$ cat config.mk
export PLATFORM = ihp-sg13g2
export DESIGN_NAME = sysid_read_arbiter
export DESIGN_NICKNAME = d
export VERILOG_FILES = /design/src/rtl/sysid_read_arbiter.sv
export SDC_FILE = /design/constraint.sdc
export NUM_CORES = 1
export LEC_CHECK = 0
export ABC_AREA = 1
export BUFFER_PORTS_ARGS = -buffer_cell sg13g2_buf_2
export CORE_ASPECT_RATIO = 0.9
export CORE_MARGIN = 20
export CORE_UTILIZATION = 53
export CTS_BUF_LIST = sg13g2_buf_8
export DETAILED_ROUTE_END_ITERATION = 7
export HOLD_SLACK_MARGIN = 0.15
export PLACE_DENSITY_LB_ADDON = 0.12
export SLEW_MARGIN = 0
export SYNTH_ARGS = -nofsm -noshare
export SYNTH_HDL_FRONTEND = slang
export SYNTH_SLANG_ARGS = --single-unit
$ cat constraint.sdc
create_clock -name clock -period 1.2 [get_ports clock]
set_input_delay 0.24 -clock clock [delete_from_list [all_inputs] [get_ports clock]]
set_output_delay 0.24 -clock clock [all_outputs]
set_load 0.01 [all_outputs]
$ cat src/rtl/sysid_read_arbiter.sv
`default_nettype none
// ============================================================================
// Module      : sysid_read_arbiter
// Description : Two-master read arbiter in front of a combinational system-ID
//               slave; round-robin or fixed priority, one read per 3 cycles.
// Revision    : 1.0 - initial release
// ============================================================================

module sysid_read_arbiter #(
    parameter int RR_ENABLE = 1
) (
    input  logic        clock,
    input  logic        reset,

    input  logic        m0_read,
    input  logic        m0_address,
    output logic        m0_waitrequest,
    output logic [31:0] m0_readdata,
    output logic        m0_readdatavalid,

    input  logic        m1_read,
    input  logic        m1_address,
    output logic        m1_waitrequest,
    output logic [31:0] m1_readdata,
    output logic        m1_readdatavalid,

    output logic        s_address,
    input  logic [31:0] s_readdata,

    output logic        busy
);

    localparam logic [1:0] c_IDLE   = 2'd0;
    localparam logic [1:0] c_ACCESS = 2'd1;
    localparam logic [1:0] c_RESP   = 2'd2;

    localparam logic c_M0 = 1'b0;
    localparam logic c_M1 = 1'b1;

    logic [1:0]  state_q,      state_d;
    logic        grant_q,      grant_d;
    logic        last_grant_q, last_grant_d;
    logic        s_address_q,  s_address_d;
    logic [31:0] m0_rdata_q,   m0_rdata_d;
    logic [31:0] m1_rdata_q,   m1_rdata_d;

    logic        w_any_req;
    logic        w_winner;
    logic        w_grant_read;

    // Arbitration: a lone requester always wins; a tie goes to the master
    // not served last in round-robin mode, otherwise to master 0.
    always_comb begin
        w_any_req = m0_read | m1_read;
        if (m0_read && m1_read) begin
            w_winner = (RR_ENABLE != 0) ? ~last_grant_q : c_M0;
        end else begin
            w_winner = m1_read ? c_M1 : c_M0;
        end
        w_grant_read = (grant_q == c_M1) ? m1_read : m0_read;
    end

    // ------------------------------------------------------------------
    // FSM: state register
    // ------------------------------------------------------------------
    always_ff @(posedge clock) begin
        if (reset) begin
            state_q <= c_IDLE;
        end else begin
            state_q <= state_d;
        end
    end

    // ------------------------------------------------------------------
    // FSM: next-state logic
    // ------------------------------------------------------------------
    always_comb begin
        state_d = state_q;
        case (state_q)
            c_IDLE: begin
                if (w_any_req) begin
                    state_d = c_ACCESS;
                end
            end
            c_ACCESS: begin
                // A master that dropped its read before acceptance is abandoned.
                state_d = w_grant_read ? c_RESP : c_IDLE;
            end
            c_RESP: begin
                state_d = c_IDLE;
            end
            default: begin
                state_d = c_IDLE;
            end
        endcase
    end

    // ------------------------------------------------------------------
    // FSM: outputs (reset masks handshake outputs in the same cycle)
    // ------------------------------------------------------------------
    always_comb begin
        m0_waitrequest   = 1'b1;
        m1_waitrequest   = 1'b1;
        m0_readdatavalid = 1'b0;
        m1_readdatavalid = 1'b0;
        busy             = (state_q != c_IDLE);

        if (!reset) begin
            if (state_q == c_ACCESS) begin
                if (grant_q == c_M0) begin
                    m0_waitrequest = ~m0_read;
                end else begin
                    m1_waitrequest = ~m1_read;
                end
            end
            if (state_q == c_RESP) begin
                if (grant_q == c_M0) begin
                    m0_readdatavalid = 1'b1;
                end else begin
                    m1_readdatavalid = 1'b1;
                end
            end
        end
    end

    // ------------------------------------------------------------------
    // Grant, slave address and read-data capture
    // ------------------------------------------------------------------
    always_comb begin
        grant_d      = grant_q;
        last_grant_d = last_grant_q;
        s_address_d  = s_address_q;
        m0_rdata_d   = m0_rdata_q;
        m1_rdata_d   = m1_rdata_q;

        case (state_q)
            c_IDLE: begin
                if (w_any_req) begin
                    grant_d     = w_winner;
                    s_address_d = (w_winner == c_M1) ? m1_address : m0_address;
                end
            end
            c_ACCESS: begin
                if (w_grant_read) begin
                    if (grant_q == c_M0) begin
                        m0_rdata_d = s_readdata;
                    end else begin
                        m1_rdata_d = s_readdata;
                    end
                end
            end
            c_RESP: begin
                last_grant_d = grant_q;
            end
            default: begin
            end
        endcase
    end

    always_ff @(posedge clock) begin
        if (reset) begin
            grant_q      <= c_M0;
            last_grant_q <= c_M1;
            s_address_q  <= 1'b0;
            m0_rdata_q   <= 32'h0000_0000;
            m1_rdata_q   <= 32'h0000_0000;
        end else begin
            grant_q      <= grant_d;
            last_grant_q <= last_grant_d;
            s_address_q  <= s_address_d;
            m0_rdata_q   <= m0_rdata_d;
            m1_rdata_q   <= m1_rdata_d;
        end
    end

    assign s_address   = s_address_q;
    assign m0_readdata = m0_rdata_q;
    assign m1_readdata = m1_rdata_q;

endmodule

`default_nettype wire

$ cat ihp-sg13g2_excerpts/config.mk
# From ihp-sg13g2/config.mk (excerpt)
# The design's config.mk overrides what is set with ?=.
export DONT_USE_CELLS += \
sg13g2_lgcp_1 \
sg13g2_sighold \
sg13g2_slgcp_1 \
sg13g2_dfrbp_2
export CORE_MARGIN ?= 17.5
export PLACE_DENSITY ?= 0.65
export MIN_ROUTING_LAYER    ?= Metal2
export MAX_ROUTING_LAYER    ?= Metal5
$ cat ihp-sg13g2_excerpts/tech.lef
# From ihp-sg13g2/lef/sg13g2_tech.lef (excerpt)
LAYER Metal2
  TYPE ROUTING ;
  DIRECTION VERTICAL ;
  PITCH 0.48 ;
  WIDTH 0.20 ;
END Metal2
LAYER Metal3
  TYPE ROUTING ;
  DIRECTION HORIZONTAL ;
  PITCH 0.42 ;
  WIDTH 0.20 ;
END Metal3
LAYER Metal4
  TYPE ROUTING ;
  DIRECTION VERTICAL ;
  PITCH 0.48 ;
  WIDTH 0.20 ;
END Metal4
LAYER Metal5
  TYPE ROUTING ;
  DIRECTION HORIZONTAL ;
  PITCH 0.42 ;
  WIDTH 0.20 ;
END Metal5
# From ihp-sg13g2/lef/sg13g2_stdcell.lef (excerpt)
SITE CoreSite
  CLASS CORE ;
  SIZE 0.48 BY 3.78 ;
END CoreSite
$ cat ihp-sg13g2_excerpts/setRC.tcl
# From ihp-sg13g2/setRC.tcl (excerpt)
# Resistance in kohm and capacitance in pF, per um of wire. Final timing uses extracted values instead.
set_layer_rc -layer Metal2 -resistance 2.53519E-03 -capacitance 1.69121E-04
set_layer_rc -layer Metal3 -resistance 1.54329E-03 -capacitance 1.82832E-04
set_layer_rc -layer Metal4 -resistance 6.31424E-04 -capacitance 1.66454E-04
set_layer_rc -layer Metal5 -resistance 6.84051E-04 -capacitance 8.57431E-05
set_wire_rc -signal -resistance 2.07259E-03 -capacitance 1.73072E-04
set_wire_rc -clock -resistance 2.48603E-03 -capacitance 1.44812E-04
$ cat ihp-sg13g2_excerpts/cells.lib
/* An excerpt, not the whole library; the values are those that the flow read. It holds, for a
   selection of cell families, the type with the most total area after synthesis (run 1). It also
   covers part of the worst setup path after synthesis (run 1). Delay tables are given for some arcs
   of that path, cut to the rows and columns near its slews and loads. Other cells, attributes and
   tables are omitted. */
/* ihp-sg13g2/lib/sg13g2_stdcell_typ_1p20V_25C.lib */
library (sg13g2_stdcell_typ_1p20V_25C) {
  delay_model : table_lookup;
  capacitive_load_unit (1,pf);
  leakage_power_unit : "1pW";
  time_unit : "1ns";
  voltage_unit : "1V";
  nom_temperature : 25;
  nom_voltage : 1.2;
  operating_conditions (sg13g2_stdcell_typ_1p20V_25C) {
    process : 1;
    temperature : 25;
    voltage : 1.2;
  }
  lu_table_template (TIMING_DELAY_7x7ds1) {
    variable_1 : input_net_transition;
    variable_2 : total_output_net_capacitance;
  }
  cell (sg13g2_buf_1) {
    area : 7.2576;
    pin (X) {
      direction : "output";
      function : "A";
      timing () {
        related_pin : "A";
        timing_sense : positive_unate;
        timing_type : combinational;
        cell_fall (TIMING_DELAY_7x7ds1) {
          index_1 ("0.0186, 0.0966");
          index_2 ("0.001, 0.0234");
          values ( \
            "0.0526983, 0.107891", \
            "0.0854813, 0.142136" \
          );
        }
      }
    }
    pin (A) {
      direction : "input";
      capacitance : 0.00226339;
    }
  }
  cell (sg13g2_buf_2) {
    area : 9.072;
    pin (X) {
      direction : "output";
      function : "A";
      timing () {
        related_pin : "A";
        timing_sense : positive_unate;
        timing_type : combinational;
        cell_fall (TIMING_DELAY_7x7ds1) {
          index_1 ("0.0186, 0.0966, 0.174");
          index_2 ("0.001, 0.0468");
          values ( \
            "0.0610477, 0.122568", \
            "0.0973287, 0.160149", \
            "0.121182, 0.185907" \
          );
        }
      }
    }
    pin (A) {
      direction : "input";
      capacitance : 0.00261926;
    }
  }
  cell (sg13g2_buf_8) {
    area : 23.5872;
    cell_leakage_power : 692.69;
    pin (X) {
      direction : "output";
      function : "A";
    }
    pin (A) {
      direction : "input";
      capacitance : 0.00856578;
    }
  }
  cell (sg13g2_dfrbpq_1) {
    area : 48.9888;
    cell_leakage_power : 510.516;
    pin (Q) {
      direction : "output";
      function : "IQ";
    }
    pin (CLK) {
      direction : "input";
      capacitance : 0.00276968;
    }
    pin (D) {
      direction : "input";
      capacitance : 0.00141962;
    }
    pin (RESET_B) {
      direction : "input";
      capacitance : 0.00508666;
    }
    ff (IQ,IQN) {
      clear : "RESET_B'";
      clocked_on : "CLK";
      next_state : "D";
    }
  }
  cell (sg13g2_nand2_1) {
    area : 7.2576;
    cell_leakage_power : 81.2456;
    pin (Y) {
      direction : "output";
      function : "!(A*B)";
    }
    pin (A) {
      direction : "input";
      capacitance : 0.00288593;
    }
    pin (B) {
      direction : "input";
      capacitance : 0.00297812;
    }
  }
  cell (sg13g2_nor2_1) {
    area : 7.2576;
    cell_leakage_power : 82.9235;
    pin (Y) {
      direction : "output";
      function : "!(A+B)";
    }
    pin (A) {
      direction : "input";
      capacitance : 0.00304068;
    }
    pin (B) {
      direction : "input";
      capacitance : 0.00291906;
    }
  }
  cell (sg13g2_nor3_1) {
    area : 9.072;
    pin (Y) {
      direction : "output";
      function : "!(A+B+C)";
      timing () {
        related_pin : "B";
        timing_sense : negative_unate;
        timing_type : combinational;
        cell_rise (TIMING_DELAY_7x7ds1) {
          index_1 ("0.0186, 0.0966");
          index_2 ("0.001, 0.0234");
          values ( \
            "0.0713288, 0.270165", \
            "0.0964829, 0.298894" \
          );
        }
      }
    }
    pin (A) {
      direction : "input";
      capacitance : 0.00301098;
    }
    pin (B) {
      direction : "input";
      capacitance : 0.00302226;
    }
    pin (C) {
      direction : "input";
      capacitance : 0.00289876;
    }
  }
}
Use of the excerpt's cells after synthesis (run 1)

Instances and area:

| cell type        | number | area (um^2) |
|---|---|---|
| dfrbpq_1         | 69     | 3,380.2 |
| nor2_1           | 104    | 754.8 |
| nor3_1           | 36     | 326.6 |
| buf_8            | 6      | 141.5 |
| nand2_1          | 12     | 87.1 |
| buf_2            | 8      | 72.6 |
| buf_1            | 7      | 50.8 |
| other types (11) | 79     | 983.4 |
| total            | 321    | 5,797.0 |

Cell delays on the worst setup path before layout (run 1)

OpenSTA, ideal clock, no wires.

Kind: input to output
Input arrival: 0.2400 ns

Arc by arc:

| cell type | arc    | edge in and out | input transition (ns) | load (pF) | arc delay (ns) |
|---|---|---|---|---|---|
| buf_1     | A to X | fall to fall    | 0.0000                | 0.0166    | 0.0830 |
| buf_2     | A to X | fall to fall    | 0.0595                | 0.0298    | 0.1192 |
| buf_2     | A to X | fall to fall    | 0.0582                | 0.0441    | 0.1380 |
| nor3_1    | B to Y | fall to rise    | 0.0785                | 0.0100    | 0.1716 |

Arrival time: 0.7519 ns
Data required time: 0.9600 ns
Path slack: 0.2081 ns

==> results of run 1 <==
[critical path: stages, from the launching register on]
cell and delay, ps:
dfrbpq_1 220, nor2_1 100, nand2_2 90, inv_4 60, nand2_1 70, buf_2 100
[stage by stage]
stage | area [µm²] | cells | utilization [%]
3_5_place_dp | 7280 | 506 | 70.1
4_1_cts | 7740 | 534 | 74.6
5_1_grt | 7750 | 535 | 74.6
3_3_place_gp | 7280 | 506 | 70.1
6_report | 7750 | 535 | 74.6
2_1_floorplan | 6290 | 389 | -
[layout make-up]
type | count | share of cell area (%)
clock buffers | 17 | 5.17
multi-input cells | 222 | 27.0
repair buffers | 139 | 16.3
flip-flops and latches | 69 | 43.6
tie cells | 69 | 6.46
inverters | 8 | 0.655
clock inverters | 11 | 0.772
[layer usage]
layer	vias to the layer above	GRT usage [%]	share of wire (%)	wire length, µm
Metal1	1431	-	-	-
Metal5	-	0	0	0
Metal3	22	12.8	42	5190
Metal2	1107	21.1	57	6950
Metal4	0	0	0.79	97
[power breakdown]
| part | total (mW) | internal (mW) | switching [mW] |
|---|---|---|---|
| logic | 0.353 | 0.142 | 0.211 |
| registers | 3.27 | 3.23 | 0.0336 |
| clock network | 1.70 | 1.06 | 0.647 |
| total | 5.32 | 4.43 | 0.892 |
[sequential cells by signal (all words and copies together) (netlist names)]
name	flops
state_q	2
m0_readdata	32
last_grant_q	1
grant_q	1
s_address	1
m1_readdata	32
[layout by cell type (no fill, tap or decap), drive strengths merged, types with 3 or more instances in the layout]
master  netlist  routed
inv           8      19
buf          21     156
dfrbpq       69      69
tiehi         1      69
nor3         67      67
a21oi         3       3
nand2        14      14
nor2        135     135
[path summary, 6_finish.rpt]
check                                                  from                           end  slack [ps]  depth (start not counted)
worst max-delay path                   grant_q$_SDFFE_PP0P_                m0_waitrequest         100                          5
worst min-delay path                          s_readdata[4]   m0_readdata[4]$_SDFFE_PP0P_         210                          3
worst max register to register         grant_q$_SDFFE_PP0P_  m1_readdata[13]$_SDFFE_PP0P_         150                          7
worst min register to register  m0_readdata[3]$_SDFFE_PP0P_   m0_readdata[3]$_SDFFE_PP0P_         300                          2
[repair_timing]
item                                    CTS  global route
hold endpoints to repair                  0             0
setup buffers                             0             1
endpoints found under the setup margin    0             1
hold buffers                              0             0
[cells by family (layout without fill, tap and decap cells)]
family	after synthesis	in the layout	share of synthesized area (%)
other cells	1	69	0.125
simple gates	218	218	35.5
flops	69	69	58.3
buf+inv	29	175	5.45
compound gates	4	4	0.626
==> flow_summary.yaml, run 1 <==
clocking:
  clock_latency_ps: 220
  cts_resized: 0
  clock_path_buffers: 2
  h-tree-depth: 4
  cts-buffers-inserted: 17
  path_clk_slew_ps: 30
  numClockSinks: 69
  clock-root-buffer: "buf_8"
  cts_tree: "done"
critical_path:
  path_max_fanout: 6
  critPathLaunchType: "flip-flop"
  crit_type: "reg -> out"
  worst_ep_arrival_time_ps: 860
  critPathCaptureType: "primary output"
  crit_required_ps: 960
grt:
  gr-total-overflow: 0
  antenna_found_initial: 0
  grtUsageTotal_pct: 8.26
  grt_max_degree: 17
  grt_first_pass_wirelength_um: 18900
  grt_pass1_vias: 2824
yosys:
  yosys_warnings: 1
  synth.cell_area_um2: 5800
  syn_inst: 321
  yosys.area.top_type: "dfrbpq_1"
  synth_top_area_share_pct: 58.3
  synth_cell_types: 18
  synthTopCellsByArea: "dfrbpq_1 (58%), nor2_1 (13%), nor3_2 (8.7%)"
  ys_seq_elements: 69
  yosys.cell_count.top_type: "nor2_1"
  avgSynthCellArea_um2: 18.1
  synth_ff_type: "dfrbpq_1"
  synth_common_cells: "nor2_1 (104), dfrbpq_1 (69), nor3_1 (36)"
  yosysSeqAreaShare_pct: 58.3
power:
  p_per_area_nw_per_um2: 687
  peakVddDrop_mv: 7.70
  p_leak_nw: 207
  p_total_mw: 5.32
final_layout:
  final_nets: 564
  final_layout_size_suffix_gt1_share_pct: 37.2
  area_growth_pct: 33.7
  fillers: 508
  multi_input_area_um2: 2090
  antenna_cells: 0
  seq_area_um2: 3380
detailed_routing:
  antenna_left: 0
  drt_iter0_drc: 152
  avgRoutedWirePerCell_um: 22.9
  drt-total-wl_um: 12200
  vias_per_cell: 4.79
  drt_drc_violations_left: 0
  firstDrtPassIters: 4
  num_vias: 2560
floorplan:
  placementRows: 25
  die_w_um: 150
  die_h_um: 139
  ios: 108
  nWellTaps: 0
  core-area_um2: 10400
  die_area_um2: 20900
  initial_core_util_pct: 55.8
sta:
  relSlewSlack_pct: 91.0
  setup_viol: 0
  hold_viol_final: 0
  fin_ws_ps: 102
  period_needed_ps: 1100
  rsz0062_at_grt: "false"
  holdWs_ps: 212
  post-route-period-util_pct: 91.5
  slew_viol_final: 0
  tns_ps: 0
  max_freq_mhz: 911
  drv_fanout: 1
  fin_skew_ps: 3.17
  worstMarginPinSlew_ps: 225
placed_design:
  port-buffer-count: 107
  place.detailed.hpwl_um: 9950
  gp_congestion: 0.542
  post-place-ws_ps: 88.2
run:
  drv_cap: 0
min_path:
  hold_path_class: "in -> reg"
outcome:
  status: "complete, but fails checks"
  violations: "max-fanout violations"
Power figures use the tool's default switching activity.
==> run 2: changes to the inputs <==
--- a/config.mk
+++ b/config.mk
@@ -9,11 +9,12 @@
 export BUFFER_PORTS_ARGS = -buffer_cell sg13g2_buf_2
 export CORE_ASPECT_RATIO = 0.9
 export CORE_MARGIN = 20
-export CORE_UTILIZATION = 53
+export CORE_UTILIZATION = 50
 export CTS_BUF_LIST = sg13g2_buf_8
 export DETAILED_ROUTE_END_ITERATION = 7
 export HOLD_SLACK_MARGIN = 0.15
 export PLACE_DENSITY_LB_ADDON = 0.12
+export SETUP_SLACK_MARGIN = 0.4
 export SLEW_MARGIN = 0
 export SYNTH_ARGS = -nofsm -noshare
 export SYNTH_HDL_FRONTEND = slang
==> run 2 against run 1 <==
The run still ends with max-fanout violations unresolved; maximum frequency shrank 1.9%; sequential share of layout area shrank 5.6 points; flip-flop and latch count is the same; count of clock-buffer cells in the layout is the same; register-to-register slack is essentially flat; cell count grew 5.8%; via count grew 10%; final area grew 15%; non-clock buffer count grew 31; first-iteration DRC count shrank 22%; worst hold slack lost 9.4 ps; global-route usage shrank 0.18 points; critical path type unchanged; largest cell class unchanged.
==> flow_summary.yaml, run 2 (synthesized netlist as in run 1, its figures left out) <==
grt:
  grt_pass1_vias: 2915
  grt_first_pass_wirelength_um: 19300
  grt_max_degree: 17
  antenna_found_initial: 0
  grtUsageTotal_pct: 8.08
  gr-total-overflow: 0
power:
  p_int_mw: 4.53
  switching_power_mw: 0.981
  pwr-share-clk_pct: 31.4
  seqPwrFrac_pct: 59.3
  p_per_area_nw_per_um2: 618
  p_leak_nw: 219
  swShare_pct: 17.8
  p_comb_share_pct: 9.2
  peakVddDrop_mv: 9.06
final_layout:
  area_growth_pct: 54.0
  final_nets: 595
  final_layout_size_suffix_gt1_share_pct: 55.3
  final_cell_mix: "buf_2 (121), nor2_2 (88), tiehi (69)"
  finalNonFillerCells: 566
  antenna_cells: 0
  finish.utilization_pct: 80.2
  layout_commonest_cell: "buf_2"
sta:
  period_needed_ps: 1120
  fin_skew_ps: 2.88
  max_freq_mhz: 894
  slew_viol_final: 0
  setup_viol: 0
  post-route-period-util_pct: 93.2
  drv_fanout: 1
  tns_ps: 0
  hold_viol_final: 0
  fin_ws_ps: 81.3
  worstMarginPinSlew_ps: 249
  relSlewSlack_pct: 90.1
  rsz0062_at_grt: "true"
clocking:
  numClockSinks: 69
  holdBufCountCts: 0
  clock-root-buffer: "buf_8"
  clock_path_buffers: 2
  cts_tree: "done"
  path_clk_slew_ps: 30
  clock_latency_ps: 230
  cts-buffers-inserted: 17
  h-tree-depth: 4
detailed_routing:
  metal2Wirelength_um: 7920
  drt_iter0_drc: 118
  avgRoutedWirePerCell_um: 24.4
  dr_wl_metal3_um: 5680
  vias_per_cell: 4.97
  firstDrtPassIters: 4
  drt_drc_violations_left: 0
  antenna_left: 0
  drt-total-wl_um: 13800
  top_layer: "Metal4"
  num_vias: 2815
  metal4_length_um: 197
critical_path:
  rrSetupSlack_ps: 140
  cpMaxStageDelayCell: "dfrbpq_2"
  crit_type: "reg -> out"
  crit_required_ps: 960
  worst_ep_arrival_time_ps: 880
  path_cells: "nand2_2, nor3_2, buf_2, nand2_2, buf_2"
  critPathCaptureType: "primary output"
  critPathLaunchType: "flip-flop"
  slowest_delay_ps: 200
  path_max_fanout: 4
floorplan:
  initial_core_util_pct: 52.1
  ios: 108
  placementRows: 26
  die_area_um2: 21800
  die_w_um: 154
  core-area_um2: 11100
  nWellTaps: 0
  die_h_um: 142
placed_design:
  place.detailed.hpwl_um: 9660
  gp_congestion: 0.532
  dpl.cell_count: 511
  port-buffer-count: 107
  post-place-ws_ps: 118
outcome:
  violations: "max-fanout violations"
  status: "complete, but fails checks"
run:
  drv_cap: 0
min_path:
  hold_path_class: "in -> reg"
[run 2: changes by cell type in the layout (fill, tap and decap cells not counted), moves of 8 or more]
| cell | before | now |
|---|---|---|
| nor2_1 | 104 | 47 |
| buf_16 | 0 | 11 |
| nor3_2 | 31 | 39 |
| nor2_2 | 31 | 88 |
| buf_2 | 111 | 121 |
| buf_8 | 20 | 32 |
| nor3_1 | 36 | 28 |
[run 2: power by group through the flow]
stage / clock [mW] / sequential (mW) / combinational (mW)
CTS: 1.74 / 3.27 / 0.407
global placement: 0 / 3.29 / 0.356
global route: 1.84 / 3.28 / 0.553
finish: 1.73 / 3.27 / 0.509
detailed placement: 0 / 3.30 / 0.363
floorplan: 0 / 3.31 / 0.180
[run 2: through the flow]
| stage | total power, mW | area (µm²) | hold slack, ps |
|---|---|---|---|
| 4_1_cts | 5.41 | 8320 | 196 |
| 2_1_floorplan | 3.49 | 6330 | 309 |
| 3_5_place_dp | 3.66 | 7330 | 295 |
| 5_1_grt | 5.67 | 8930 | 196 |
| 3_3_place_gp | 3.65 | 7330 | 295 |
| 6_report | 5.51 | 8930 | 203 |
[run 2: path summary, 6_finish.rpt]
path,cells past startpoint,from,end
worst min-delay path,3,s_readdata[27],m0_readdata[27]$_SDFFE_PP0P_
worst max-delay path,5,grant_q$_SDFFE_PP0P_,m1_waitrequest
worst min register to register,2,m0_readdata[7]$_SDFFE_PP0P_,m0_readdata[7]$_SDFFE_PP0P_
worst max register to register,9,grant_q$_SDFFE_PP0P_,m1_readdata[28]$_SDFFE_PP0P_
[run 2: what timing repair did]
item                                    CTS  global route
endpoints found under the setup margin   68            76
setup buffers                            16            11
pin swaps                                 3            11
resized for setup                        69            82
[run 2: final cells by class]
type,count,area [µm²]
Sequential cell,69,3390
Multi-Input combinational cell,222,2380
Clock buffer,17,401
Tie cell,69,501
Clock inverter,11,59.9
Timing Repair Buffer,170,2130
Inverter,8,56.2
Fill cell,445,2210
[run 2: metal layers]
metal	vias up	track usage [%]
Metal4	0	0
Metal2	1267	20.9
Metal5	-	0
Metal3	45	12.5
Metal1	1503	-
[run 2: critical path: cells and delay by family, from the launching register on]
kind          cells  cell delay (ps)
simple gates      3              250
buf+inv           2              210
flops             1              200
==> run 3: changes to the inputs <==
--- a/config.mk
+++ b/config.mk
@@ -5,8 +5,8 @@
 export SDC_FILE = /design/constraint.sdc
 export NUM_CORES = 1
 export LEC_CHECK = 0
-export ABC_AREA = 1
-export BUFFER_PORTS_ARGS = -buffer_cell sg13g2_buf_2
+export ABC_AREA = 0
+export BUFFER_PORTS_ARGS = -buffer_cell sg13g2_buf_4
 export CORE_ASPECT_RATIO = 0.9
 export CORE_MARGIN = 20
 export CORE_UTILIZATION = 50
==> run 3 against run 2 <==
The flow still finishes with violations (max-fanout violations); die area increased by 3.0%; non-clock buffer count increased by 30; count of clock-buffer cells in the layout unchanged; clock power about the same; cell count increased by 4.4%; setup slack improved by 46 ps; first-iteration DRC count increased by 110%; register-to-register slack improved by 30 ps; largest cell class unchanged.
==> flow_summary.yaml, run 3 <==
critical_path:
  r2r-end: "m0_readdata[3]$_SDFFE_PP0P_"
  crit_type: "reg -> out"
  critPathCaptureType: "primary output"
  crit_required_ps: 960
  path_max_fanout: 4
  critPathLaunchType: "flip-flop"
  worst_ep_arrival_time_ps: 830
  reg2regPathDepth: 6
  rrSetupSlack_ps: 170
  timing.rr.start: "state_q[0]$_SDFFE_PP0P_"
final_layout:
  finalNonFillerCells: 591
  final_cell_mix: "buf_4 (116), tiehi (69), o21ai_1 (67)"
  layout_commonest_cell: "buf_4"
  area_growth_pct: 57.3
  final_layout_size_suffix_gt1_share_pct: 35.9
  final_nets: 620
  postLayoutCellArea_um2: 9500
  antenna_cells: 0
detailed_routing:
  drt_iter0_drc: 244
  firstDrtPassIters: 4
  drt-total-wl_um: 16500
  avgRoutedWirePerCell_um: 28.0
  vias_per_cell: 5.75
  num_vias: 3400
  drt_drc_violations_left: 0
  antenna_left: 0
grt:
  antenna_found_initial: 0
  grt_max_degree: 17
  gr-total-overflow: 0
  grt_first_pass_wirelength_um: 22700
  grtUsageTotal_pct: 8.98
  grt_pass1_vias: 3267
clocking:
  clock_path_buffers: 2
  holdBufCountCts: 0
  h-tree-depth: 4
  cts-buffers-inserted: 17
  path_clk_slew_ps: 30
  clock-root-buffer: "buf_8"
  clock_latency_ps: 220
  numClockSinks: 69
  cts_tree: "done"
yosys:
  synth_ff_type: "dfrbpq_1"
  yosys_warnings: 1
  syn_inst: 333
  synthTopCellsByArea: "dfrbpq_1 (56%), o21ai_1 (10%), a21oi_1 (9.8%)"
  yosys.area.top_type: "dfrbpq_1"
  yosys.cell_count.top_type: "dfrbpq_1"
  synth.cell_area_um2: 6040
  avgSynthCellArea_um2: 18.1
  synth_common_cells: "dfrbpq_1 (69), o21ai_1 (67), a21oi_1 (65), nand3_1 (65), buf_4 (14)"
  synth_cell_types: 22
  synth_top_area_share_pct: 56.0
  yosysSeqAreaShare_pct: 56.0
  ys_seq_elements: 69
sta:
  hold_viol_final: 0
  post-route-period-util_pct: 89.4
  max_freq_mhz: 932
  period_needed_ps: 1070
  fin_ws_ps: 127
  fin_skew_ps: 4.92
  slew_viol_final: 0
  worstMarginPinSlew_ps: 181
  setup_viol: 0
  tns_ps: 0
  drv_fanout: 1
  rsz0062_at_grt: "true"
  relSlewSlack_pct: 92.8
floorplan:
  placementRows: 26
  initial_core_util_pct: 53.1
  die_h_um: 144
  die_w_um: 156
  nWellTaps: 0
  die_area_um2: 22500
  ios: 108
  core-area_um2: 11400
placed_design:
  dpl.cell_count: 531
  dpl-instance-area_um2: 8060
  port-buffer-count: 107
  place.detailed.hpwl_um: 11700
  gp_congestion: 0.519
  post-place-ws_ps: 58.3
min_path:
  hold_path_depth: 3
  hold_path_class: "in -> reg"
  holdCritStartpoint: "s_readdata[8]"
  min_to: "m1_readdata[8]$_SDFFE_PP0P_"
power:
  p_leak_nw: 220
  peakVddDrop_mv: 8.94
  p_total_mw: 5.68
  p_per_area_nw_per_um2: 598
run:
  drv_cap: 0
outcome:
  status: "complete, but fails checks"
  violations: "max-fanout violations"
run 3: stage by stage:
stage,util (%),hold slack (ps)
detailed placement,70.9,300
finish,83.6,197
global route,83.6,187
floorplan,-,301
global placement,70.9,298
CTS,77.8,183
run 3: worst max-delay path, cell delays in order (launching register included):
cell and delay (ps):
dfrbpq_2 210, and2_2 140, buf_8 80, nand3b_1 90, buf_4 100
run 3: cell families after synthesis:
kind of cell	share of synthesized area, %
compound gates	20.3
simple gates	12.8
flops	56.0
buf+inv	10.5
mux	0.300
other cells	0.120
run 3: layout make-up:
type | instances | area (µm²)
flip-flops and latches | 69 | 3410
repair buffers | 200 | 3020
multi-input cells | 220 | 2070
fillers | 395 | 1870
tie cells | 69 | 501
clock buffers | 17 | 401
clock inverters | 11 | 59.9
inverters | 5 | 29.0
run 3: power breakdown:
group | internal (mW) | total, mW | switching, mW
combinational | 0.403 | 0.736 | 0.333
sequential | 3.20 | 3.23 | 0.0291
clock | 1.06 | 1.72 | 0.659
total | 4.66 | 5.68 | 1.02
run 3: layer usage:
metal   track usage (%)  routed length [µm]  vias up
Metal5                0                   0        -
Metal4            0.179                 700        0
Metal3             13.5                6920      117
Metal2             23.2                8900     1602
Metal1                -                   -     1681
run 3: repair_timing:
action | CTS | global route
setup buffers | 18 | 14
gates resized for setup | 45 | 72
gates cloned | 0 | 0
endpoints found under the setup margin | 70 | 88
pin swaps | 12 | 73
run 3: worst max path at each step:
stage,start,endpoint,slack [ps],depth (start not counted)
4_1_cts,grant_q$_SDFFE_PP0P_,m1_waitrequest,120,4
3_3_place_gp,m0_read,m0_readdata[13]$_SDFFE_PP0P_,120,6
3_5_place_dp,m0_read,m0_readdata[14]$_SDFFE_PP0P_,60,6
6_report,grant_q$_SDFFE_PP0P_,m1_waitrequest,130,4
2_1_floorplan,m0_read,m0_waitrequest,310,4
5_1_grt,state_q[0]$_SDFFE_PP0P_,m0_waitrequest,80,3
